==> src/rtl/sprite_line_engine.sv <==
// sprite_line_engine: line-buffered sprite renderer for the TinyQV VGA peripheral.
// During hblank a scan/fetch FSM picks up to LINE_SLOTS sprites for the next
// logical line and loads their 16-bit row masks. The next line_start then moves
// those slots into the active set that drives pix_on/pix_color.
// Optional feature macro: SPRITE_HFLIP_EN (attr[6] mirrors a sprite horizontally).
module sprite_line_engine #(
    parameter int MAX_SPRITES  = 4,
    parameter int LINE_SLOTS   = 2,
    parameter int BITMAP_BYTES = 32
) (
    input  logic       clk,
    input  logic       reset,
    input  logic       wr_en,
    input  logic [6:0] wr_addr,
    input  logic [7:0] wr_data,
    input  logic [9:0] pix_x,
    input  logic       visible,
    input  logic       vsync,
    input  logic       line_start,
    input  logic [7:0] line_y,
    output logic       pix_on,
    output logic [5:0] pix_color,
    output logic       commit_pending,
    output logic       overflow,
    output logic       late
);
    localparam int OBJ_BYTES = 5 * MAX_SPRITES;
    localparam int IW        = $clog2(MAX_SPRITES + 1);
    localparam int UW        = $clog2(LINE_SLOTS + 1);

    typedef enum logic [1:0] {S_IDLE, S_SCAN, S_FETCH, S_DONE} state_t;

    state_t         r_state;
    logic [7:0]     r_stage  [OBJ_BYTES];
    logic [7:0]     r_act    [OBJ_BYTES];
    logic [7:0]     r_bitmap [BITMAP_BYTES];
    logic           r_vsync_d;
    logic [IW-1:0]  r_idx;
    logic [UW-1:0]  r_used;
    logic [UW-1:0]  r_fslot;
    logic [1:0]     r_fbyte;
    logic [15:0]    r_fword;
    logic [7:0]     r_line;

    // prepared slots (being built) and active slots (being rendered)
    logic           r_p_valid [LINE_SLOTS];
    logic [7:0]     r_p_x     [LINE_SLOTS];
    logic [4:0]     r_p_w     [LINE_SLOTS];
    logic [5:0]     r_p_col   [LINE_SLOTS];
    logic [11:0]    r_p_off   [LINE_SLOTS];
    logic [15:0]    r_p_mask  [LINE_SLOTS];
    logic           r_a_valid [LINE_SLOTS];
    logic [7:0]     r_a_x     [LINE_SLOTS];
    logic [4:0]     r_a_w     [LINE_SLOTS];
    logic [5:0]     r_a_col   [LINE_SLOTS];
    logic [15:0]    r_a_mask  [LINE_SLOTS];
`ifdef SPRITE_HFLIP_EN
    logic           r_p_flip  [LINE_SLOTS];
    logic           r_a_flip  [LINE_SLOTS];
`endif

    logic        w_ctrl_wr, w_vs_rise, w_hit, w_on, w_unused;
    logic [7:0]  w_sx, w_sy, w_soff, w_ssize, w_sattr, w_byte, w_lx;
    logic [4:0]  w_sw, w_sh;
    logic [3:0]  w_row, w_rd;
    logic [11:0] w_soff12, w_foff;
    logic [8:0]  w_baddr;
    logic [15:0] w_mask;
    logic [5:0]  w_col;

    assign w_ctrl_wr = wr_en && (wr_addr == 7'd127);
    assign w_vs_rise = vsync && !r_vsync_d;
    assign w_lx      = pix_x[9:2];
`ifdef SPRITE_HFLIP_EN
    assign w_unused  = ^pix_x[1:0];
`else
    assign w_unused  = ^{pix_x[1:0], w_sattr[6]};
`endif

    // select the active-table entry currently being scanned
    always_comb begin
        w_sx = '0; w_sy = '0; w_soff = '0; w_ssize = '0; w_sattr = '0;
        for (int i = 0; i < MAX_SPRITES; i++) begin
            if (int'(r_idx) == i) begin
                w_sx    = r_act[5*i];
                w_sy    = r_act[5*i+1];
                w_soff  = r_act[5*i+2];
                w_ssize = r_act[5*i+3];
                w_sattr = r_act[5*i+4];
            end
        end
    end

    assign w_sw     = {1'b0, w_ssize[7:4]} + 5'd1;
    assign w_sh     = {1'b0, w_ssize[3:0]} + 5'd1;
    assign w_hit    = w_sattr[7] && ({1'b0, r_line} >= {1'b0, w_sy}) &&
                      ({1'b0, r_line} < ({1'b0, w_sy} + {4'b0, w_sh}));
    assign w_row    = r_line[3:0] - w_sy[3:0];
    assign w_soff12 = {1'b0, w_soff, 3'b000} + (12'(w_row) * 12'(w_sw));

    // bitmap byte for the slot being fetched; out-of-range bytes read as zero
    always_comb begin
        w_foff = '0;
        for (int s = 0; s < LINE_SLOTS; s++)
            if (int'(r_fslot) == s) w_foff = r_p_off[s];
    end

    assign w_baddr = w_foff[11:3] + {7'b0, r_fbyte};

    always_comb begin
        w_byte = '0;
        for (int b = 0; b < BITMAP_BYTES; b++)
            if (w_baddr == 9'(b)) w_byte = r_bitmap[b];
    end

    assign w_mask = 16'({w_byte, r_fword} >> w_foff[2:0]);

    // host write port, staging/bitmap storage and vsync-synchronous commit
    always_ff @(posedge clk) begin
        if (reset) begin
            r_vsync_d      <= 1'b0;
            commit_pending <= 1'b0;
            for (int i = 0; i < OBJ_BYTES; i++) begin
                r_stage[i] <= '0;
                r_act[i]   <= '0;
            end
            for (int b = 0; b < BITMAP_BYTES; b++) r_bitmap[b] <= '0;
        end else begin
            r_vsync_d <= vsync;
            if (w_vs_rise && commit_pending) begin
                for (int i = 0; i < OBJ_BYTES; i++) r_act[i] <= r_stage[i];
                commit_pending <= 1'b0;
            end
            if (wr_en) begin
                for (int i = 0; i < OBJ_BYTES; i++)
                    if (wr_addr == 7'(i)) r_stage[i] <= wr_data;
                for (int b = 0; b < BITMAP_BYTES; b++)
                    if ((wr_addr == 7'(64 + b)) && !w_ctrl_wr) r_bitmap[b] <= wr_data;
                // a same-cycle host commit request outranks the vsync clear
                if (w_ctrl_wr && wr_data[0]) commit_pending <= 1'b1;
            end
        end
    end

    // line preparation FSM: scan sprites into slots, then fetch row masks
    always_ff @(posedge clk) begin
        if (reset) begin
            r_state <= S_IDLE;
            r_idx   <= '0;
            r_used  <= '0;
            r_fslot <= '0;
            r_fbyte <= '0;
            r_fword <= '0;
            r_line  <= '0;
            overflow <= 1'b0;
            late     <= 1'b0;
            for (int s = 0; s < LINE_SLOTS; s++) begin
                r_p_valid[s] <= 1'b0; r_p_x[s] <= '0; r_p_w[s] <= '0;
                r_p_col[s] <= '0; r_p_off[s] <= '0; r_p_mask[s] <= '0;
                r_a_valid[s] <= 1'b0; r_a_x[s] <= '0; r_a_w[s] <= '0;
                r_a_col[s] <= '0; r_a_mask[s] <= '0;
`ifdef SPRITE_HFLIP_EN
                r_p_flip[s] <= 1'b0; r_a_flip[s] <= 1'b0;
`endif
            end
        end else begin
            if (w_ctrl_wr && wr_data[1]) overflow <= 1'b0;
            if (w_ctrl_wr && wr_data[2]) late <= 1'b0;
            if (line_start) begin
                r_line  <= line_y;
                r_idx   <= '0;
                r_used  <= '0;
                r_fslot <= '0;
                r_fbyte <= '0;
                r_state <= S_SCAN;
                // a line_start mid-preparation blanks the line instead of showing a partial set
                if (r_state != S_IDLE) late <= 1'b1;
                for (int s = 0; s < LINE_SLOTS; s++) begin
                    r_a_valid[s] <= (r_state == S_IDLE) ? r_p_valid[s] : 1'b0;
                    r_a_x[s]     <= r_p_x[s];
                    r_a_w[s]     <= r_p_w[s];
                    r_a_col[s]   <= r_p_col[s];
                    r_a_mask[s]  <= r_p_mask[s];
                    r_p_valid[s] <= 1'b0; r_p_x[s] <= '0; r_p_w[s] <= '0;
                    r_p_col[s] <= '0; r_p_off[s] <= '0; r_p_mask[s] <= '0;
`ifdef SPRITE_HFLIP_EN
                    r_a_flip[s] <= r_p_flip[s];
                    r_p_flip[s] <= 1'b0;
`endif
                end
            end else begin
                case (r_state)
                    S_SCAN: begin
                        if (w_hit) begin
                            if (int'(r_used) == LINE_SLOTS) begin
                                overflow <= 1'b1;
                            end else begin
                                for (int s = 0; s < LINE_SLOTS; s++) begin
                                    if (int'(r_used) == s) begin
                                        r_p_valid[s] <= 1'b1;
                                        r_p_x[s]     <= w_sx;
                                        r_p_w[s]     <= w_sw;
                                        r_p_col[s]   <= w_sattr[5:0];
                                        r_p_off[s]   <= w_soff12;
`ifdef SPRITE_HFLIP_EN
                                        r_p_flip[s]  <= w_sattr[6];
`endif
                                    end
                                end
                                r_used <= r_used + UW'(1);
                            end
                        end
                        if (int'(r_idx) == MAX_SPRITES - 1)
                            r_state <= ((r_used != '0) || w_hit) ? S_FETCH : S_DONE;
                        else
                            r_idx <= r_idx + IW'(1);
                    end
                    S_FETCH: begin
                        case (r_fbyte)
                            2'd0: begin r_fword[7:0]  <= w_byte; r_fbyte <= 2'd1; end
                            2'd1: begin r_fword[15:8] <= w_byte; r_fbyte <= 2'd2; end
                            default: begin
                                for (int s = 0; s < LINE_SLOTS; s++)
                                    if (int'(r_fslot) == s) r_p_mask[s] <= w_mask;
                                r_fbyte <= 2'd0;
                                if (int'(r_fslot) == int'(r_used) - 1) r_state <= S_DONE;
                                else r_fslot <= r_fslot + UW'(1);
                            end
                        endcase
                    end
                    S_DONE:  r_state <= S_IDLE;
                    default: r_state <= S_IDLE;
                endcase
            end
        end
    end

    // per-pixel slot hit test; iterating downward lets the lowest slot win
    always_comb begin
        w_on  = 1'b0;
        w_col = '0;
        w_rd  = '0;
        for (int s = LINE_SLOTS - 1; s >= 0; s--) begin
            w_rd = w_lx[3:0] - r_a_x[s][3:0];
`ifdef SPRITE_HFLIP_EN
            if (r_a_flip[s]) w_rd = 4'(r_a_w[s] - 5'd1) - w_rd;
`endif
            if (r_a_valid[s] && ({1'b0, w_lx} >= {1'b0, r_a_x[s]}) &&
                ({1'b0, w_lx} < ({1'b0, r_a_x[s]} + {4'b0, r_a_w[s]})) && r_a_mask[s][w_rd]) begin
                w_on  = 1'b1;
                w_col = r_a_col[s];
            end
        end
    end

    // registered pixel output, forced dark outside active video
    always_ff @(posedge clk) begin
        if (reset) begin
            pix_on    <= 1'b0;
            pix_color <= '0;
        end else begin
            pix_on    <= visible && w_on;
            pix_color <= (visible && w_on) ? w_col : 6'd0;
        end
    end
endmodule

==> config.mk <==
export PLATFORM = asap7
export DESIGN_NAME = sprite_line_engine
export DESIGN_NICKNAME = d
export VERILOG_FILES = /design/src/rtl/sprite_line_engine.sv
export SDC_FILE = /design/constraint.sdc
export NUM_CORES = 1
export LEC_CHECK = 0
export BUFFER_PORTS_ARGS = -buffer_cell BUFx2_ASAP7_75t_R
export CORE_AREA = 0.5 0.5 32.4 32.6
export CORNER = WC
export CTS_CLUSTER_SIZE = 12
export DETAILED_ROUTE_END_ITERATION = 6
export DIE_AREA = 0 0 32.9 33.1
export GPL_ROUTABILITY_DRIVEN = 0
export HOLD_SLACK_MARGIN = 5.0
export PLACE_DENSITY_LB_ADDON = 0.12
export SKIP_CTS_REPAIR_TIMING = 1
export SLEW_MARGIN = 30
export SYNTH_ARGS = -nofsm -noshare
export SYNTH_HDL_FRONTEND = slang
export SYNTH_SLANG_ARGS = --single-unit
==> constraint.sdc <==
# times in ps, capacitances in fF
create_clock -name clk -period 1360 [get_ports clk]
set_input_delay 0 -clock clk [delete_from_list [all_inputs] [get_ports clk]]
set_output_delay 0 -clock clk [all_outputs]
set_load 5 [all_outputs]
# After elaboration in Yosys (flattened, before gate mapping)
# Memories as Yosys holds them, arrays and structs flattened.
# Cells that the tools add are included.
# word_totals
register_bits	46
elab_cells	763
memories	14
inputBits	39
out_inout_bits	10
ram_bits	744
# mem_list
name	words	word_bits	read_ports	rd_ports_with_merged_regs	wr	line_no	source
r_bitmap	32	8	32	0	32	36	logic [7:0] r_bitmap [BITMAP_BYTES];
r_act	20	8	20	0	20	35	logic [7:0] r_act [OBJ_BYTES];
r_stage	20	8	20	0	20	34	logic [7:0] r_stage [OBJ_BYTES];
r_a_mask	2	16	2	0	2	56	logic [15:0] r_a_mask [LINE_SLOTS];
r_p_mask	2	16	2	0	2	51	logic [15:0] r_p_mask [LINE_SLOTS];
r_p_off	2	12	2	0	2	50	logic [11:0] r_p_off [LINE_SLOTS];
8 more memories	n/a	n/a	n/a	n/a	n/a	n/a	
# classes
muxes	430
n_eq_ne	99
add_sub_neg	14
mul	1
reduce_logical	69
n_lt_le_gt_ge	8
shift	1
bitwise_logic	112
# ops
op	count
$mux W8	130
$mux W1	267
$eq A7 B7 Y1 const B	33
$eq A9 B5 Y1 const B	16
$or A1 B1 Y1	106
$mux W16	6
$eq A9 B4 Y1 const B	8
$mux W12	6
$eq A7 B4 Y1 const B	8
$mux W6	8
$logic_and A1 B1 Y1	47
$eq A9 B3 Y1 const B	4
$mux W5	6
$eq A7 B3 Y1 const B	4
$eq A7 B5 Y1 const B	4
$add A8 B5 Y9	3
$lt A8 B9 Y1	3
$ge A8 B8 Y1	3
$shr A24 B3 Y16	1
$eq A9 B2 Y1 const B	2
$reduce_and A3 Y1	6
$eq A7 B2 Y1 const B	2
$add A11 B9 Y12	1
$sub A4 B4 Y4	3
29 further kinds	57

# Depth between registers and ports, before layout
# Gate-level depths: netlist of the first run.
# depth
word_depth	39
mapped_depth	30
ltp_nobuf	24

# Least setup slack after synthesis of the first run
# Ideal clock, no wire load.
# synth_timing
path_kind	register to register
from	register r_idx[2]
to	memory r_p_off[0][10]
required_ps	1351.5
path_slack_ps	-184.6
arrival_time_ps	1536.1
path_stages_with_launch	27
setup_time_ps	8.5
period_less_slack_ps	1544.6
path_buffers	6
cell_sequence	DFFHQNx1 > NAND2x1 > OR2x2 > BUFx2 > BUFx2 > BUFx2 > BUFx2 > OAI22x1 > AO221x1 > FAx1 > INVx1 > FAx1 > BUFx2 > AND2x2 > FAx1 > FAx1 > FAx1 > OR2x2 > MAJx2 > MAJx2 > MAJx2 > MAJx2 > FAx1 > OA21x2 > XNOR2x2 > OA211x2 > BUFx2
# synth_lines
element	line_no	source
start: declaration	38	logic [IW-1:0] r_idx;
start signal: assignment	216	r_idx <= r_idx + IW'(1);
end: declaration	50	

==> summary.md, run 1 <==
| Metric | Value |
|---|---|
| Via count | between 30000 and 40000 |
| Clock Sinks | ~780 |
| Avg Cell Area, Syn | around 0.13 sq um |
| Vias in the first global route | ~32000 |
| Crit path max-delay cell type | DFFHQNx2 |
| TritonCTS Buffers | 75 |
| Clk slew on worst S/H paths | approximately 17 ps |
| H-tree depth | 3 |
| Ant. Diodes | 0 |
| Library cells used by synthesis | 50 |
| Residual DRC | 0 |
| Overall fraction of global-route tracks in use | 13.51% |
| WS Path Type | register to register |
| RSZ-0062 raised after global routing | true |
| Cell Rows | 118 |
| Top-area cell type share of the netlist area | between 40% and 50% |
| Status | finished, final reports clean |
| HP Start | wr_addr[4] |
| I/O Pins | 49 |
| Max Clk Rate | roughly 750 MHz |
| Reg-to-Reg End | r_p_off[0][10] |
| Tcrit/Tclk final | a little over nine tenths |
| Die area | around 1100 sq um |
| Clk buf depth | 3 |
| Antenna viol nets, final | 0 |
| Worst vdd ir | 1.317 mV |
| Crit-path cells | BUFx3, OR2x6, OR2x2, BUFx5, OA22x2, OA211x2, OR3x2, OR2x2, NAND2x1, OR2x2, FAx1, FAx1, OR2x2, MAJx2, MAJx2, MAJx2, MAJx2, FAx1, OA21x2, XNOR2x2, OA211x2 |
| Synth Warn # | 1 |
| DP Wirelength | 8729 microns |
| Routed M3 length | between 6000 and 7000 microns |
| Cell depth of the worst flop-to-flop path | 21 |
| Post-synth ARST share | 0% |
| Die X | about 33 microns |
| Measured slew at the worst slew-check pin | between 200 and 250 ps |
| Crit-path max FO | 26 |
| Synth top area cells | DFFHQNx1, BUFx2, OA211x2 |
| Largest net degree at the start of global routing | between 100 and 150 |
| Worst Path Buf+Inv | 2 |
| Wire per inst | around 3 microns |
| Crit end category | register |
| Final hold violation count | 0 |
| M2 wire length | 5029 microns |
| P per Cell Area | a little under 2000 nW/um^2 |
| Seq/Total Area, Yosys | between 40% and 50% |
| Synthesized flop and latch total | about 780 |
| Initial Utilization | a little over half |
| DRT iter0 DRCs | about 1000 |
| Post-Syn Nets | approximately 4200 |
| Worst EP arrival | about 1500 ps |
| Clock root cell | BUFx8 |
| Min-Delay Path Class | input port to register |
| Yosys top cell by area | DFFHQNx1 |
| Leak pwr | roughly 8000 nW |
| Cell area after synthesis | 552.9 sq um |
| Clk Latency, worst-skew pair | 148 ps |
| Max_cap viols | 0 |
| Synth Instances | about 4100 |
| Global route overflow | 0 |
| Slew HR | 28.21% |
| Register-to-register setup slack | around 23 ps |
| Vias per cell | 8.806 |
| 1st-pass router iterations | 4 |
| Cell family with most CP delay | adder cells |
| Synthesis-to-layout area growth | 4.404% |
| Global-route wire length before repair | 18760 microns |
| RR Startpoint | r_idx[0] |
| Hold Path Cell Cnt | 6 |
| Share of layout cells above drive strength 1 | about 33% |
| Setup violators final | 0 |
| Final wirelength | about 13000 microns |
| Startpoint types | register |
| Die Y | between 30 and 40 microns |
| Final #Nets | 4012 |
| Top FF cell, synth | DFFHQNx1 |
| Required time worst endpoint | roughly 1500 ps |
| TritonCTS clock tree | done |
| Clock Skews | approximately 16 ps |
| Hold Path End | r_bitmap[0][21] |
| CORE AREA | around 1000 sq um |
| Tot Pwr | roughly 0.0011 W |
| Buffers added on ports | 46 |
| M4 wire len | 1270 microns |
| Slew Limit Fails | 0 |
| Layout Utilization | between 50% and 60% |
| Minimum clock period | around 1300 ps |
| Max incr delay on CP | between 100 and 150 ps |
synth_stat cells (26+ instances only):
cell      number
DFFHQNx1     782
AO21x1       261
OAI22x1      185
MAJx2         28
AND2x2        78
BUFx2        542
NOR2x1        57
AND4x1        47
AO221x1       36
XNOR2x2       27
AND3x1        58
AOI21x1       28
OAI21x1      199
OR3x1        208
INVx1        333
OA21x2       235
OR2x2         73
NAND2x1      316
OA211x2      316
FAx1          26
OA22x2        53
OR4x1         29
cells in the final DEF, fill, tap and decap left out, types with 5 or more instances in the layout:
cell type    n
BUFx6f      18
NOR2x1      57
BUFx3       38
INVx1      330
AOI211x1    20
BUFx16f     82
OR3x1      208
BUFx5        8
OR4x1       29
AO211x2     19
AO22x1      18
AND2x2      77
OA21x2     235
XNOR2x2     27
OA211x2    316
AND3x1      58
NAND2x1    315
AO32x1      14
AO221x1     35
OR2x2       72
BUFx4f      31
OAI21x1    199
OR5x1       13
DFFHQNx1   779
MAJx2       28
FAx1        26
AOI21x1     28
BUFx2      209
AND4x1      46
BUFx8       11
OAI22x1    185
AO31x2       5
AO21x1     261
OA222x2     22
XOR2x2      16
OA22x2      53
power by group:
| part | leakage (nW) | internal [W] | switching [W] |
|---|---|---|---|
| Combinational | 5510 | 0.0000258 | 0.0000369 |
| Sequential | 1980 | 0.000545 | 0.00000364 |
| Clock | 535 | 0.000292 | 0.000204 |
per-layer routing:
layer | vias to the layer above | track usage, % | part of all wire, %
M1 | 13793 | - | -
M2 | 21091 | 33.78 | 39
M3 | 2320 | 27.08 | 49
M4 | 212 | 2.806 | 9.9
M5 | 0 | 2.265 | 1.7
M6 | 0 | 0 | 0
M7 | - | 0 | 0
flip-flops by register name (all words and copies together) (netlist names), 3 cells and up:
register   count
r_bitmap     256
r_act        156
r_stage      156
r_a_mask      32
r_p_mask      32
r_p_off       24
r_a_x         16
r_fword       16
r_p_x         16
r_a_col       12
r_p_col       12
r_a_w         10
r_p_w         10
r_line         8
pix_color      6
r_idx          3
how the worst max path moves through the flow:
| stage | startpoint | endpoint | slack, ps | depth (start not counted) |
|---|---|---|---|---|
| 6_report | r_idx[0] | r_p_off[0][10] | 23 | 21 |
| 5_1_grt | r_idx[2] | r_p_off[0][10] | -9 | 22 |
| 4_1_cts | r_idx[2] | r_p_off[0][10] | -38 | 22 |
| 3_5_place_dp | r_idx[2] | r_p_off[0][10] | -28 | 22 |
| 3_3_place_gp | r_idx[2] | r_p_off[0][10] | -4 | 22 |
| 2_1_floorplan | r_idx[2] | r_p_off[0][10] | -58 | 27 |
per-stage QoR:
stage	setup TNS (ps)	cells	hold WS, ps	area, sq um	setup WS (ps)
2_1_floorplan	-109.2	4115	9.625	553.6	-58.19
3_3_place_gp	-3.669	3951	46.18	528.1	-3.669
3_5_place_dp	-49.76	4022	46.60	536.7	-27.65
4_1_cts	-77.83	4105	-114.4	562.0	-38.13
5_1_grt	-8.624	4249	5.030	577.3	-8.624
6_report	0	4249	10.69	577.3	23.11
cells by family (layout without fill, tap and decap cells):
group                    after synthesis  after routing  synth area share, %
XOR/XNOR                              48             48                1.406
flip-flops                           782            782                41.24
AO/OA/AOI/OAI                       1426           1426                30.69
buffers and inverters                909            747                10.41
AND/OR/NAND/NOR                      896            896                14.63
adder cells (fa/ha/maj)               54             54                1.624
worst reg2reg max path, stage by stage (launching register included):
cell and delay (ps):
DFFHQNx2 103, BUFx3 41, OR2x6 45, OR2x2 44, BUFx5 67, OA22x2 59
OA211x2 73, OR3x2 77, OR2x2 66, NAND2x1 53, OR2x2 48, FAx1 98
FAx1 100, OR2x2 49, MAJx2 48, MAJx2 49, MAJx2 51, MAJx2 50
FAx1 45, OA21x2 49, XNOR2x2 56, OA211x2 49
final cells by class:
class / instances / area, sq um
Clock buffer: 78 / 23.71
Clock inverter: 5 / 1.604
Fill cell: 4895 / 437.8
Inverter: 334 / 14.71
Multi-Input combinational cell: 2424 / 267.7
Sequential cell: 782 / 228.1
Tap cell: 296 / 8.631
Timing Repair Buffer: 330 / 32.82
(Power assumes the default switching activity.)
==> run 2, diff against run 1 <==
- clock period: 1360 -> 1735 ps (I/O delays scaled with it)
==> summary.md, run 2 (synthesis results as in run 1) <==
| Metric | Value |
|---|---|
| Status | finished, final reports clean (unchanged) |
| Registers with the most flip-flops | r_bitmap (256), r_act (156), r_stage (156) (unchanged) |
| Residual DRC | 0 (unchanged) |
| Sw Share | 22.06% (was 21.94%) |
| CP most frequent cell | FAx1 |
| Minimum clock period | 1497 ps (was 1337 ps) |
| Clk buf depth | 3 (unchanged) |
| Clk slew on worst S/H paths | 17 ps (about the same) |
| Crit path max-delay cell type | FAx1 (was DFFHQNx2) |
| Initial Utilization | 54.47% (unchanged) |
| I/O Pins | 49 (unchanged) |
| Crit-path max FO | 16 (was 26) |
| TritonCTS Buffers | 75 (unchanged) |
| Area of the multi-input gates | 267.3 sq um (was 267.7 sq um) |
| Flop pwr share | 49.4% (about the same) |
| Clock power frac | 44.4% (was 44.5%) |
| Ant. Diodes | 0 (unchanged) |
| Most common cell after layout, fill and taps aside | DFFHQNx1 (unchanged) |
| M2 usage in global routing | 33.45% (was 33.78%) |
| Worst vdd ir | 0.9709 mV (was 1.317 mV) |
| Measured slew at the worst slew-check pin | 221.9 ps (was 229.7 ps) |
| DP Wirelength | 8693 microns (was 8729 microns) |
| Antenna viol nets, final | 0 (unchanged) |
| M4 GRT Util | 2.799% (was 2.806%) |
| Clk Latency, worst-skew pair | 149 ps (was 148 ps) |
| Internal | 0.0006732 W (was 0.0008629 W) |
| Min-Delay Path Class | input port to register (unchanged) |
| Clock root cell | BUFx8 (unchanged) |
| Commonest cells after routing, fill and taps aside | DFFHQNx1, INVx1, NAND2x1, OA211x2, AO21x1 (was DFFHQNx1, INVx1, OA211x2, NAND2x1, AO21x1) |
| DRT iter0 DRCs | 783 (was 980) |
| Cell family with most CP delay | adder cells (unchanged) |
| Clock Sinks | 782 (unchanged) |
| Largest net degree at the start of global routing | 60 (was 138) |
| Final #Nets | 3988 (was 4012) |
| Net load switching power | 0.0001928 W (was 0.0002448 W) |
| GR Layer Usage M3 | 27.28% (was 27.08%) |
| Share of layout cells above drive strength 1 | 32.78% (was 33.27%) |
| Vias per cell | 8.831 (was 8.806) |
| Max reg flops | 256 (unchanged) |
| Fillers | 4928 (was 4895) |
| Wire per inst | 3.023 microns (was 3.014 microns) |
| Max incr delay on CP | 127 ps (was 103 ps) |
| Max Clk Rate | 667.8 MHz (was 748.0 MHz) |
| Sequential cell area | 228.0 sq um (was 228.1 sq um) |
| Worst Path Buf+Inv | 1 (was 2) |
| Slew HR | 30.65% (was 28.21%) |
| Buffers added on ports | 46 (unchanged) |
| 1st-pass router iterations | 4 (unchanged) |
| Startpoint types | register (unchanged) |
| Via count | 37364 (was 37416) |
| Final hold violation count | 0 (unchanged) |
| Post-route cell area | 573.9 sq um (was 577.3 sq um) |
| Cell Rows | 118 (unchanged) |
| Top Usage Layer GRT | M2 (unchanged) |
| Setup tns final | 0 ps (unchanged) |
| Global route overflow | 0 (unchanged) |
| Die Y | 33.10 microns (unchanged) |
| Post-place instance area | 536.3 sq um (was 536.7 sq um) |
| H-tree depth | 3 (unchanged) |
| P per Cell Area | 1523 nW/um^2 (was 1933 nW/um^2) |
| Synthesis-to-layout area growth | 3.800% (was 4.404%) |
| Slew Limit Fails | 0 (unchanged) |
| Required time worst endpoint | 1866 ps (was 1489 ps) |
| Worst EP arrival | 1628 ps (was 1466 ps) |
| Die area | 1089 sq um (unchanged) |
| Global-route wire length before repair | 18620 microns (was 18760 microns) |
| RSZ-0062 raised after global routing | false (was true) |
| WS Path Type | register to register (unchanged) |
| Top reg by flops | r_bitmap (unchanged) |
| Die X | 32.90 microns (unchanged) |
| Final wirelength | 12790 microns (was 12810 microns) |
| Clock Skews | 15.72 ps (was 15.50 ps) |
| Setup violators final | 0 (unchanged) |
| Max_cap viols | 0 (unchanged) |
| Overall fraction of global-route tracks in use | 13.46% (was 13.51%) |
| Leak pwr | 7944 nW (was 8029 nW) |
| CORE AREA | 1015 sq um (unchanged) |
| Crit-path cells | NAND2x1, OR2x2, OAI22x1, AO221x1, FAx1, INVx1, FAx1, XNOR2x2, XNOR2x2, AND2x2, FAx1, FAx1, FAx1, OR2x2, MAJx2, MAJx2, MAJx2, MAJx2, FAx1, OA21x2, XNOR2x2, OA211x2 (was BUFx3, OR2x6, OR2x2, BUFx5, OA22x2, OA211x2, OR3x2, OR2x2, NAND2x1, OR2x2, FAx1, FAx1, OR2x2, MAJx2, MAJx2, MAJx2, MAJx2, FAx1, OA21x2, XNOR2x2, OA211x2) |
| Tcrit/Tclk final | 86.31% (was 98.30%) |
| Vias in the first global route | 32152 (was 32284) |
| Logic pwr share | 6.2% (was 6.1%) |
| TritonCTS clock tree | done (unchanged) |
| Crit end category | register (unchanged) |
run 2: changes by cell type in the layout (fill, tap and decap cells not counted), moves of 2 or more:
cell	change
BUFx16f	-6
BUFx5	-2
DFFHQNx2	-2
BUFx4f	-6
BUFx2	-10
BUFx3	+6
BUFx6f	-2
DFFHQNx1	+2
run 2: power groups by stage:
stage	clock network [W]	logic (W)	registers [W]
global placement	0	0.0000459	0.000443
CTS	0.000389	0.0000488	0.000432
finish	0.000388	0.0000538	0.000432
floorplan	0	0.0000437	0.000443
detailed placement	0	0.0000487	0.000444
global route	0.000404	0.0000559	0.000432
run 2: metal layers:
metal,share of wire (%),wire [microns],vias to the layer above
M1,-,-,13752
M6,0.055,7,0
M2,39,4976,21060
M7,0,0,-
M4,10,1315,208
M5,1.6,207,5
M3,49,6285,2339
run 2: worst paths after layout:
check | startpoint | endpoint | slack, ps | cells after the start
min reg2reg | r_stage[2][31] | r_act[2][31] | 63 | 1
max | r_idx[1] | r_p_off[0][10] | 238 | 22
min | line_start | r_p_col[0][3] | 16 | 5
max reg2reg | r_idx[1] | r_p_off[0][10] | 238 | 22
run 2: stage by stage:
step / cells / total power [W] / utilization (%) / hold slack (ps) / setup slack (ps)
detailed placement: 4009 / 0.0004922 / 52.83 / 47.63 / 247.5
global placement: 3937 / 0.0004894 / 51.89 / 46.93 / 268.9
finish: 4231 / 0.0008740 / 56.54 / 15.67 / 237.5
global route: 4231 / 0.0008914 / 56.54 / 7.553 / 179.2
CTS: 4098 / 0.0008704 / 55.32 / -114.2 / 235.9
floorplan: 4115 / 0.0004865 / - / 9.625 / 190.4
run 2: tightest hold or removal path, delay by kind of cell:
| family | cells | cell delay, ps |
|---|---|---|
| and+or+nand+nor | 2 | 96 |
| buffers and inverters | 3 | 78 |
run 2: layout make-up:
cell class	count	share of cell area, %
clock inverters	6	0.3049
well taps	296	1.504
inverters	334	2.558
multi-input cells	2424	46.58
clock buffers	83	4.108
flip-flops and latches	782	39.74
repair buffers	306	5.208
==> run 3, diff against run 2 <==
- RECOVER_POWER: default -> 100
==> summary.md, run 3 (synthesis results as in run 1) <==
| Metric | Value |
|---|---|
| 1st-pass router iterations | 4 (unchanged) |
| RR Startpoint | r_idx[1] (unchanged) |
| DRT iter0 DRCs | 793 (was 783) |
| Vias in the first global route | 32152 (unchanged) |
| Clk slew on worst S/H paths | 18 ps (was 17 ps) |
| Antenna viol nets, final | 0 (unchanged) |
| Failing checks | max-slew violations |
| Placement Setup Slack | 247.5 ps (unchanged) |
| Tot Pwr | 0.0008728 W (was 0.0008740 W) |
| Global-route wire length before repair | 18620 microns (unchanged) |
| Final wirelength | 12810 microns (was 12790 microns) |
| Clk buf depth | 3 (unchanged) |
| Min-Delay Path Class | input port to register (unchanged) |
| Cell Rows | 118 (unchanged) |
| RSZ-0062 raised after global routing | false (unchanged) |
| Layout Utilization | 56.18% (was 56.54%) |
| Die Y | 33.10 microns (unchanged) |
| Status | finished with violations (was finished, final reports clean) |
| Final #Nets | 3988 (unchanged) |
| Die area | 1089 sq um (unchanged) |
| Global route overflow | 0 (unchanged) |
| HP Start | wr_data[5] (was line_start) |
| Slew Limit Fails | 122 (was 0) |
| TritonCTS Buffers | 75 (unchanged) |
| Minimum clock period | 1496 ps (was 1497 ps) |
| Commonest cells after routing, fill and taps aside | DFFHQNx1, INVx1, NAND2x1, OA211x2, AO21x1 (unchanged) |
| Top reg by flops | r_bitmap (unchanged) |
| Synthesis-to-layout area growth | 3.138% (was 3.800%) |
| Max_cap viols | 0 (unchanged) |
| Clock Skews | 16.09 ps (was 15.72 ps) |
| Crit-path max FO | 16 (unchanged) |
| Worst EP arrival | 1627 ps (was 1628 ps) |
| Max incr delay on CP | 127 ps (about the same) |
| Ant. Diodes | 0 (unchanged) |
| Post-route cell area | 570.3 sq um (was 573.9 sq um) |
| TritonCTS clock tree | done (unchanged) |
| H-tree depth | 3 (unchanged) |
| Overall fraction of global-route tracks in use | 13.46% (unchanged) |
| Crit end category | register (unchanged) |
| Required time worst endpoint | 1866 ps (about the same) |
| Crit-path cells | NAND2x1, OR2x2, OAI22x1, AO221x1, FAx1, INVx1, FAx1, XNOR2x2, XNOR2x2, AND2x2, FAx1, FAx1, FAx1, OR2x2, MAJx2, MAJx2, MAJx2, MAJx2, FAx1, OA21x2, XNOR2x2, OA211x2 (unchanged) |
| Largest net degree at the start of global routing | 60 (unchanged) |
| Max Clk Rate | 668.6 MHz (was 667.8 MHz) |
| Startpoint types | register (unchanged) |
| Setup slack after layout | 239.3 ps (was 237.5 ps) |
| Worst vdd ir | 0.9707 mV (was 0.9709 mV) |
| Registers with the most flip-flops | r_bitmap (256), r_act (156), r_stage (156) (unchanged) |
| Crit path max-delay cell type | FAx1 (unchanged) |
| Most common cell after layout, fill and taps aside | DFFHQNx1 (unchanged) |
| P per Cell Area | 1530 nW/um^2 (was 1523 nW/um^2) |
| Setup tns final | 0 ps (unchanged) |
| I/O Pins | 49 (unchanged) |
| Clk Latency, worst-skew pair | 149 ps (about the same) |
| Setup violators final | 0 (unchanged) |
| Share of layout cells above drive strength 1 | 32.66% (was 32.78%) |
| Die X | 32.90 microns (unchanged) |
| Final hold violation count | 0 (unchanged) |
| Buffers added on ports | 46 (unchanged) |
| Clock Sinks | 782 (unchanged) |
| Wire per inst | 3.027 microns (was 3.023 microns) |
| Measured slew at the worst slew-check pin | 450.4 ps (was 221.9 ps) |
| DP Wirelength | 8693 microns (unchanged) |
| Tcrit/Tclk final | 86.21% (was 86.31%) |
| Max reg flops | 256 (unchanged) |
| Clock root cell | BUFx8 (unchanged) |
| CORE AREA | 1015 sq um (unchanged) |
| Worst Setup SP | r_idx[1] (unchanged) |
| Vias per cell | 8.892 (was 8.831) |
| Slew HR | -40.75% (was 30.65%) |
| Residual DRC | 0 (unchanged) |
| CP most frequent cell | FAx1 (unchanged) |
| Via count | 37622 (was 37364) |
| Post-place instance area | 536.3 sq um (unchanged) |
| Leak pwr | 7829 nW (was 7944 nW) |
| Initial Utilization | 54.47% (unchanged) |
| WS Path Type | register to register (unchanged) |
-- run 3: cell types whose count changed in the layout (fill, tap and decap cells not counted), moves of 2 or more --
| cell | previous run | this run |
|---|---|---|
| BUFx12f | 5 | 3 |
| BUFx12 | 3 | 1 |
| BUFx4f | 25 | 18 |
| BUFx5 | 6 | 2 |
| BUFx16f | 76 | 69 |
| BUFx2 | 199 | 239 |
| BUFx6f | 16 | 11 |
| BUFx3 | 44 | 32 |
| INVx1 | 331 | 333 |
-- run 3: power by group --
group          switching, W  internal (W)  leakage, nW
Combinational     0.0000286     0.0000185         5320
Sequential       0.00000294      0.000427         1980
Clock              0.000161      0.000226          530
Total              0.000193      0.000672         7830
-- run 3: worst paths after layout --
kind,endpoint,slack [ps],cells past startpoint
max,r_p_off[0][10],239,22
min reg2reg,r_act[2][31],63,1
max reg2reg,r_p_off[0][10],239,22
min,r_bitmap[1][21],11,4
-- run 3: area by class of cell --
type | instances | area [sq um]
Clock inverter | 6 | 1.750
Sequential cell | 782 | 228.0
Clock buffer | 83 | 23.58
Multi-Input combinational cell | 2424 | 267.3
Tap cell | 296 | 8.631
Inverter | 334 | 14.62
Timing Repair Buffer | 306 | 26.33
Fill cell | 4963 | 444.8
-- run 3: metal layers --
layer | up-vias | wire length [microns] | track usage, %
M7 | - | 0 | 0
M1 | 13751 | - | -
M2 | 21264 | 4997 | 33.45
M6 | 0 | 5 | 0
M3 | 2364 | 6298 | 27.28
M5 | 6 | 218 | 2.062
M4 | 237 | 1288 | 2.799
-- run 3: worst max-delay path: cells and delay by family (launching register included) --
| family | cells | cell delay [ps] |
|---|---|---|
| compound gates | 4 | 205 |
| xor+xnor | 3 | 180 |
| fa+ha+maj | 10 | 682 |
| buf+inv | 1 | 28 |
| flops | 1 | 117 |
| simple gates | 4 | 262 |
-- run 3: stage by stage --
| step | hold WS [ps] | instances |
|---|---|---|
| 2_1_floorplan | 9.625 | 4115 |
| 3_3_place_gp | 46.93 | 3937 |
| 3_5_place_dp | 47.63 | 4009 |
| 4_1_cts | -114.2 | 4098 |
| 5_1_grt | 7.719 | 4231 |
| 6_report | 10.75 | 4231 |
